===== config.mk =====
export PLATFORM = asap7
export DESIGN_NAME = riscv_lsu
export DESIGN_NICKNAME = d
export VERILOG_FILES = /design/src/rtl/decoder_pkg.sv /design/src/rtl/riscv_lsu_lane_align.sv /design/src/rtl/riscv_lsu.sv
export SDC_FILE = /design/constraint.sdc
export NUM_CORES = 1
export LEC_CHECK = 0
export ABC_AREA = 1
export CAP_MARGIN = 40
export CORE_MARGIN = 0.75
export CORE_UTILIZATION = 58
export CORNER = TC
export CTS_CLUSTER_SIZE = 30
export DETAILED_ROUTE_END_ITERATION = 10
export DONT_BUFFER_PORTS = 1
export PLACE_DENSITY = 0.79
export SKIP_CTS_REPAIR_TIMING = 1
export SYNTH_ARGS = -nofsm -noshare
export SYNTH_HDL_FRONTEND = slang
export SYNTH_SLANG_ARGS = --single-unit

===== constraint.sdc =====
# times in ps, capacitances in fF
create_clock -name clk_i -period 286 [get_ports clk_i]
set_clock_uncertainty 20 [all_clocks]
set_input_delay 28.6 -clock clk_i [delete_from_list [all_inputs] [get_ports clk_i]]
set_output_delay 28.6 -clock clk_i [all_outputs]
set_load 1 [all_outputs]

===== src/rtl/decoder_pkg.sv =====
// Decoder-wide definitions: load/store size codes, LSU state type and the alignment rule.
package decoder_pkg;

    localparam int unsigned XLEN = 32;

    localparam logic [2:0] LDST_B  = 3'b000;
    localparam logic [2:0] LDST_H  = 3'b001;
    localparam logic [2:0] LDST_W  = 3'b010;
    localparam logic [2:0] LDST_BU = 3'b100;
    localparam logic [2:0] LDST_HU = 3'b101;

    typedef enum logic {
        IDLE,
        WAIT
    } lsu_state_t;

    // Unlisted size codes are treated as word accesses.
    function automatic logic is_misaligned(input logic [2:0] size, input logic [1:0] off);
        logic mis;
        mis = 1'b0;
        case (size)
            LDST_B, LDST_BU: mis = 1'b0;
            LDST_H, LDST_HU: mis = off[0];
            default:         mis = (off != 2'b00);
        endcase
        return mis;
    endfunction

endpackage


===== src/rtl/riscv_lsu_lane_align.sv =====
// Lane steering: byte enables and write-data replication for stores, extension for loads.
module lsu_lane_align
    import decoder_pkg::*;
(
    input  logic [2:0]      st_size,
    input  logic [1:0]      st_off,
    input  logic [XLEN-1:0] st_wd,
    output logic [3:0]      be,
    output logic [XLEN-1:0] wd,
    input  logic [2:0]      ld_size,
    input  logic [1:0]      ld_off,
    input  logic [XLEN-1:0] ld_word,
    output logic [XLEN-1:0] ld_data
);

    logic [XLEN-1:0] byte_shift;
    logic [XLEN-1:0] half_shift;
    logic [7:0]      ld_byte;
    logic [15:0]     ld_half;

    always_comb begin
        be = 4'b1111;
        wd = st_wd;
        case (st_size)
            LDST_B, LDST_BU: begin
                be = 4'b0001 << st_off;
                wd = {4{st_wd[7:0]}};
            end
            LDST_H, LDST_HU: begin
                be = 4'b0011 << {st_off[1], 1'b0};
                wd = {2{st_wd[15:0]}};
            end
            default: begin
                be = 4'b1111;
                wd = st_wd;
            end
        endcase
    end

    assign byte_shift = ld_word >> {ld_off, 3'b000};
    assign half_shift = ld_word >> {ld_off[1], 4'b0000};
    assign ld_byte    = byte_shift[7:0];
    assign ld_half    = half_shift[15:0];

    always_comb begin
        ld_data = ld_word;
        case (ld_size)
            LDST_B:  ld_data = {{24{ld_byte[7]}}, ld_byte};
            LDST_BU: ld_data = {24'h000000, ld_byte};
            LDST_H:  ld_data = {{16{ld_half[15]}}, ld_half};
            LDST_HU: ld_data = {16'h0000, ld_half};
            default: ld_data = ld_word;
        endcase
    end

endmodule


===== src/rtl/riscv_lsu.sv =====
// Load/store unit: single outstanding data-memory access with stall, misalign and timeout reporting.
module riscv_lsu
    import decoder_pkg::*;
#(
    parameter int unsigned TIMEOUT_CYCLES = 255
) (
    input  logic            clk_i,
    input  logic            rst_i,
    input  logic            core_req_i,
    input  logic            core_we_i,
    input  logic [2:0]      core_size_i,
    input  logic [XLEN-1:0] core_addr_i,
    input  logic [XLEN-1:0] core_wd_i,
    output logic [XLEN-1:0] core_rd_o,
    output logic            core_stall_o,
    output logic            misalign_o,
    output logic            fault_o,
    output logic            mem_req_o,
    output logic            mem_we_o,
    output logic [3:0]      mem_be_o,
    output logic [XLEN-1:0] mem_addr_o,
    output logic [XLEN-1:0] mem_wd_o,
    input  logic [XLEN-1:0] mem_rd_i,
    input  logic            mem_ready_i
);

    localparam int unsigned CNT_W = $clog2(TIMEOUT_CYCLES + 1);
    localparam logic [CNT_W-1:0] CNT_LAST = CNT_W'(TIMEOUT_CYCLES - 1);

    lsu_state_t      state_q, state_d;
    logic [CNT_W-1:0] cnt_q;
    logic            req_q, we_q;
    logic [3:0]      be_q;
    logic [XLEN-1:0] addr_q, wd_q;
    logic [2:0]      size_q;
    logic [1:0]      off_q;

    logic            accept, done, timeout, misal;
    logic [3:0]      be_c;
    logic [XLEN-1:0] wd_c, ld_data_c;

    lsu_lane_align u_lane_align (
        .st_size (core_size_i),
        .st_off  (core_addr_i[1:0]),
        .st_wd   (core_wd_i),
        .be      (be_c),
        .wd      (wd_c),
        .ld_size (size_q),
        .ld_off  (off_q),
        .ld_word (mem_rd_i),
        .ld_data (ld_data_c)
    );

    assign misal = is_misaligned(core_size_i, core_addr_i[1:0]);

    always_ff @(posedge clk_i) begin
        if (rst_i) state_q <= IDLE;
        else       state_q <= state_d;
    end

    // Next state and core-facing handshake; ready takes priority over timeout.
    always_comb begin
        state_d      = state_q;
        accept       = 1'b0;
        done         = 1'b0;
        timeout      = 1'b0;
        core_stall_o = 1'b0;
        misalign_o   = 1'b0;
        fault_o      = 1'b0;
        core_rd_o    = '0;
        case (state_q)
            IDLE: begin
                if (core_req_i) begin
                    if (misal) begin
                        misalign_o = 1'b1;
                    end else begin
                        core_stall_o = 1'b1;
                        accept       = 1'b1;
                        state_d      = WAIT;
                    end
                end
            end
            WAIT: begin
                if (mem_ready_i) begin
                    done    = 1'b1;
                    state_d = IDLE;
                    if (!we_q) core_rd_o = ld_data_c;
                end else if (cnt_q == CNT_LAST) begin
                    timeout = 1'b1;
                    fault_o = 1'b1;
                    state_d = IDLE;
                end else begin
                    core_stall_o = 1'b1;
                end
            end
            default: state_d = IDLE;
        endcase
    end

    // Request registers and timeout counter.
    always_ff @(posedge clk_i) begin
        if (rst_i) begin
            req_q  <= 1'b0;
            we_q   <= 1'b0;
            be_q   <= '0;
            addr_q <= '0;
            wd_q   <= '0;
            size_q <= '0;
            off_q  <= '0;
            cnt_q  <= '0;
        end else if (accept) begin
            req_q  <= 1'b1;
            we_q   <= core_we_i;
            be_q   <= be_c;
            addr_q <= {core_addr_i[XLEN-1:2], 2'b00};
            wd_q   <= wd_c;
            size_q <= core_size_i;
            off_q  <= core_addr_i[1:0];
            cnt_q  <= '0;
        end else if (state_q == WAIT) begin
            if (done || timeout) begin
                req_q <= 1'b0;
                we_q  <= 1'b0;
            end else begin
                cnt_q <= cnt_q + CNT_W'(1);
            end
        end
    end

    assign mem_req_o  = req_q;
    assign mem_we_o   = we_q;
    assign mem_be_o   = be_q;
    assign mem_addr_o = addr_q;
    assign mem_wd_o   = wd_q;

endmodule


==> results.ini, run 1 <==
[cells_and_area]
final_common_cell = BUFx2
syn_to_final_growth_pct = 22.0
drive_above_1_share = 0.341
n_fill_cell = 567
final_cell_mix = 147 x BUFx2, 98 x INVx1, 98 x AOI21x1
nets = 890
final_util = 0.725
diodes = 0
final_area_sq_um = 90.1

[clocking]
cts_root_buf = BUFx4
cts_tree = done
htreeDepth = 3
clk_latency_ps = 64
cts_inserted_buffers = 9
cts_sinks = 82
clk_pin_slew_ps = 25
clockBufferDepth = 2

[worst_setup_path]
setup.worst_path.start = off_q[0]
critPathKind = reg2out
path_buf_inv = 1
path_common_cell = AOI21x1
cp_max_fo = 8
r2r-end = mem_wd_o[18]
reg2reg_slack_ps = 6
r2r_start = state_q
slowest_delay_ps = 74
cp_data_arrival_time_ps = 287
path_cells = INVx2 > NAND2x1 > AO21x1 > AOI21x1 > NOR2x2 > AOI21x1
crit_path_top_delay_cell = DFFHQNx2
cp-end-kind = output pin
cp.required_ps = 237
r2r_cells = 8
crit_family = compound AO/OA/AOI/OAI gates
cp-start-kind = flip-flop

[timing]
fin_hold_ws_ps = -36.0
worst_slew_pin_slew_ps = 155
setup_viol = 32
hold_viol_final = 45
clock.fmax_mhz = 2980
maxSlewViolCount = 0
setup_tns_ps = -1302
rsz0062_at_grt = true
fin_ws_ps = -49.7
post-route-period-util = 1.17
post-route-min-period_ps = 336
slew_headroom = 0.514

[grt]
grt_pass1_vias = 4986
grt_max_degree = 60
grt_pass1_wl_um = 2380
grt_use_total = 0.112
overflow = 0

[placed_design]
dp_hpwl_um = 1200
place_area_sq_um = 74.9
numPortBuffers = 0
place.gp.congestion = 0.557

[die]
die_w_um = 12.8
initial_core_util = 0.594
io_pins = 209
rows = 41
coreArea_sq_um = 124
die-height_um = 12.8
die_area_sq_um = 163

[outcome]
violations = hold timing, setup timing
outcome = finished, violations left

[detailed_routing]
dr.pass1.iters = 4
postRouteAntennaNets = 0
drc = 0
post_drt_wl_per_cell_um = 2.01
vias = 6087
drt_iter0_drc = 164
vias_per_cell = 6.98
wl_um = 1750

[power_and_ir_drop]
cellLeakagePower_nw = 78.6
irDropWorstVdd_mv = 5.71
finalPower_mw = 0.833
powerDensity_nw_per_um2 = 9250

[yosys]
ys_seq_area_frac = 0.324
syn_inst = 631
syn_area_per_cell_sq_um = 0.117
synth.ff_latch_count = 82
syn-cell-area_sq_um = 73.9
ys_warn_count = 1
yosysUniqueCellTypes = 28

[min_path]
holdPathEnd = mem_addr_o[10]
hold-path-cell-count = 3
min_from = core_addr_i[10]
hold_class = in2reg

[job]
cap_viol_max_count = 0

[cell families (layout without fill, tap and decap cells)]
logic type      count (synthesis)  count (layout)  synth area share
flops                          82              82             0.324
compound gates                251             251             0.381
xor+xnor                        1               1           0.00217
other cells                     1               2          0.000592
buf+inv                       149             306             0.113
simple gates                  147             148             0.179
[through the flow]
stage	std cells	worst slack, ps
after floorplan	632	-0.666
after global placement	691	19.0
after detailed placement	691	14.1
after CTS	706	-59.4
after global routing	872	-61.4
final	872	-49.7
[final cells by class]
cell class | instances | area [sq um] | share of cell area
tie | 2 | 0.0875 | 0.000971
inverter | 105 | 4.71 | 0.0522
clock inverter | 3 | 0.248 | 0.00275
sequential | 82 | 23.9 | 0.266
timing repair buffer | 186 | 14.9 | 0.165
multi-input combinational | 400 | 42.3 | 0.469
clock buffer | 12 | 1.55 | 0.0171
tap | 82 | 2.39 | 0.0265
[per-layer routing]
metal | routed length, um | GRT usage | up-vias | share of wire
M7 | 0 | 0 | - | 0
M6 | 0 | 0 | 0 | 0
M5 | 120 | 0.0526 | 0 | 0.068
M4 | 220 | 0.0625 | 151 | 0.13
M3 | 851 | 0.205 | 469 | 0.49
M2 | 561 | 0.236 | 3123 | 0.32
M1 | - | - | 2344 | -
[cell usage after synthesis]
cell type	instances	area share
AND2x2	29	0.034
AND3x1	11	0.013
AO21x1	57	0.068
AO22x1	3	0.0053
AO22x2	4	0.0079
AOI211x1	5	0.012
AOI21x1	98	0.15
AOI22x1	8	0.016
BUFx2	28	0.028
BUFx3	9	0.011
BUFx4	2	0.0028
BUFx4f	1	0.0016
BUFx6f	4	0.0079
DFFHQNx1	82	0.32
INVx1	103	0.061
INVx2	2	0.0016
NAND2x1	72	0.085
NAND2x2	2	0.0039
NAND3x1	1	0.0022
NOR2x1	25	0.030
NOR2x2	2	0.0039
NOR3x1	1	0.0022
OA21x2	14	0.019
OAI21x1	60	0.095
OAI22x1	2	0.0039
OR3x1	4	0.0047
TIELOx1	1	0.00059
XOR2x2	1	0.0022
[registers in the layout, summed over array words and instances (netlist names)]
| signal | count |
|---|---|
| cnt_q | 8 |
| mem_addr_o | 30 |
| mem_be_o | 4 |
| mem_req_o | 1 |
| mem_wd_o | 32 |
| mem_we_o | 1 |
| off_q | 2 |
| size_q | 3 |
| state_q | 1 |
[worst max-delay path by stage]
stage                    endpoint  depth (start not counted)
global placement         cnt_q[3]                          7
detailed placement  core_rd_o[31]                          6
CTS                 core_rd_o[31]                          6
global route        core_rd_o[31]                          6
floorplan           core_rd_o[21]                          7
finish              core_rd_o[19]                          6
[worst register-to-register path, stage delays in order (launching register included)]
cell	delay, ps
DFFHQNx1	63
AND2x4	28
NAND2x2	16
BUFx3	23
BUFx3	33
AO21x1	33
BUFx2	20
AOI21x1	11
BUFx2	24
[where the power goes]
part	internal, mW	leakage [nW]	switching, mW	total (mW)
combinational	0.0975	57.9	0.127	0.225
clock	0.106	2.28	0.119	0.225
sequential	0.368	18.4	0.0156	0.384
total	0.572	78.6	0.261	0.833
Note: power is estimated with default switching activity, not from simulation.
==> run 2, diff against run 1 <==
Settings changed: REMOVE_ABC_BUFFERS set to 1.
==> results.ini, run 2 (synthesis results as in run 1) <==
[outcome]
outcome = finished, violations left  ; unchanged
violations = hold timing, setup timing  ; unchanged

[clocking]
cts_sinks = 82  ; unchanged
clk_latency_ps = 63  ; was 64 ps
htreeDepth = 3  ; unchanged
cts_inserted_buffers = 9  ; unchanged
clk_pin_slew_ps = 26  ; was 25 ps
clockBufferDepth = 2  ; unchanged
cts_root_buf = BUFx4  ; unchanged
cts_tree = done  ; unchanged

[die]
die_w_um = 12.8  ; unchanged
io_pins = 209  ; unchanged
initial_core_util = 0.594  ; unchanged
rows = 41  ; unchanged
die-height_um = 12.8  ; unchanged
coreArea_sq_um = 124  ; unchanged
die_area_sq_um = 163  ; unchanged

[timing]
maxSlewViolCount = 0  ; unchanged
worst_slew_pin_slew_ps = 157  ; was 155 ps
post-route-min-period_ps = 319  ; was 336 ps
fin_hold_ws_ps = -36.2  ; was -36.0 ps
rsz0062_at_grt = true  ; unchanged
setup_tns_ps = -845  ; was -1302 ps
setup_viol = 32  ; unchanged
clock.fmax_mhz = 3130  ; was 2980 MHz
slew_headroom = 0.509  ; was 0.514
fin_ws_ps = -33.1  ; was -49.7 ps
post-route-period-util = 1.12  ; was 1.17
hold_viol_final = 45  ; unchanged

[power_and_ir_drop]
cellLeakagePower_nw = 77.2  ; was 78.6 nW
irDropWorstVdd_mv = 6.63  ; was 5.71 mV
finalPower_mw = 0.861  ; was 0.833 mW
powerDensity_nw_per_um2 = 9590  ; was 9250 nW/um^2

[worst_setup_path]
cp_data_arrival_time_ps = 271  ; was 287 ps
cp.required_ps = 237  ; about the same
critPathKind = reg2out  ; unchanged
cp-end-kind = output pin  ; unchanged
cp-start-kind = flip-flop  ; unchanged
cp_max_fo = 4  ; was 8

[grt]
grt_pass1_vias = 5163  ; was 4986
grt_pass1_wl_um = 2350  ; was 2380 um
grt_max_degree = 42  ; was 60
grt_use_total = 0.110  ; was 0.112
overflow = 0  ; unchanged

[detailed_routing]
vias = 6067  ; was 6087
drt_iter0_drc = 92  ; was 164
vias_per_cell = 6.97  ; was 6.98
postRouteAntennaNets = 0  ; unchanged
post_drt_wl_per_cell_um = 2.01  ; about the same
wl_um = 1750  ; about the same
dr.pass1.iters = 4  ; unchanged
drc = 0  ; unchanged

[placed_design]
place_area_sq_um = 75.3  ; was 74.9 sq um
dp_hpwl_um = 1170  ; was 1200 um
place.gp.congestion = 0.579  ; was 0.557
place_ws_ps = 26.8  ; was 14.1 ps
numPortBuffers = 0  ; unchanged

[cells_and_area]
drive_above_1_share = 0.333  ; was 0.341
final_area_sq_um = 89.8  ; was 90.1 sq um
n_fill_cell = 562  ; was 567
final_util = 0.722  ; was 0.725
final_common_cell = BUFx2  ; unchanged
syn_to_final_growth_pct = 21.6  ; was 22.0%
diodes = 0  ; unchanged
largest_reg_flops = 32  ; unchanged
final_cell_mix = 148 x BUFx2, 99 x INVx1, 98 x AOI21x1  ; was 147 x BUFx2, 98 x INVx1, 98 x AOI21x1
nets = 890  ; unchanged

[min_path]
hold_class = in2reg  ; unchanged

[job]
cap_viol_max_count = 0  ; unchanged

-- run 2: area by class of cell --
class	instances	area (sq um)	share of cell area
clock buffer	14	2.06	0.0229
timing repair buffer	187	15.0	0.167
multi-input combinational	399	41.7	0.464
tap	82	2.39	0.0266
tie	2	0.0875	0.000974
sequential	82	23.9	0.266
inverter	105	4.68	0.0521
-- run 2: power breakdown --
part	switching, mW	leakage [nW]	internal (mW)
logic	0.128	56.1	0.0974
clock network	0.113	2.78	0.139
registers	0.0155	18.3	0.368
total	0.256	77.2	0.605
-- run 2: through the flow --
step	hold slack, ps	instances
after global placement	5.82	696
after global routing	-38.4	871
after floorplan	3.31	588
after CTS	-66.3	710
after detailed placement	5.89	696
final	-36.2	871
-- run 2: worst max-delay path, stage by stage, from the launching register on --
cell and delay, ps:
DFFHQNx1 67, BUFx3 25, NAND2x1 8, AO21x1 24, AOI21x1 21, NOR2x2 21, BUFx4f 25, AOI21x1 15
-- run 2: worst paths after layout --
path | startpoint | end | slack, ps | cells after the start
worst min register to register | mem_be_o[0] | mem_be_o[0] | 31 | 1
worst min-delay path | core_addr_i[22] | mem_addr_o[22] | -36 | 3
worst max-delay path | off_q[0] | core_rd_o[19] | -33 | 7
worst max register to register | state_q | mem_addr_o[3] | 10 | 7
-- run 2: metal layers --
| metal | GRT usage | up-vias | wire [um] |
|---|---|---|---|
| M4 | 0.0694 | 145 | 227 |
| M5 | 0.0521 | 0 | 116 |
| M2 | 0.224 | 3078 | 553 |
| M1 | - | 2342 | - |
| M6 | 0 | 0 | 0 |
| M3 | 0.202 | 502 | 849 |
| M7 | 0 | - | 0 |
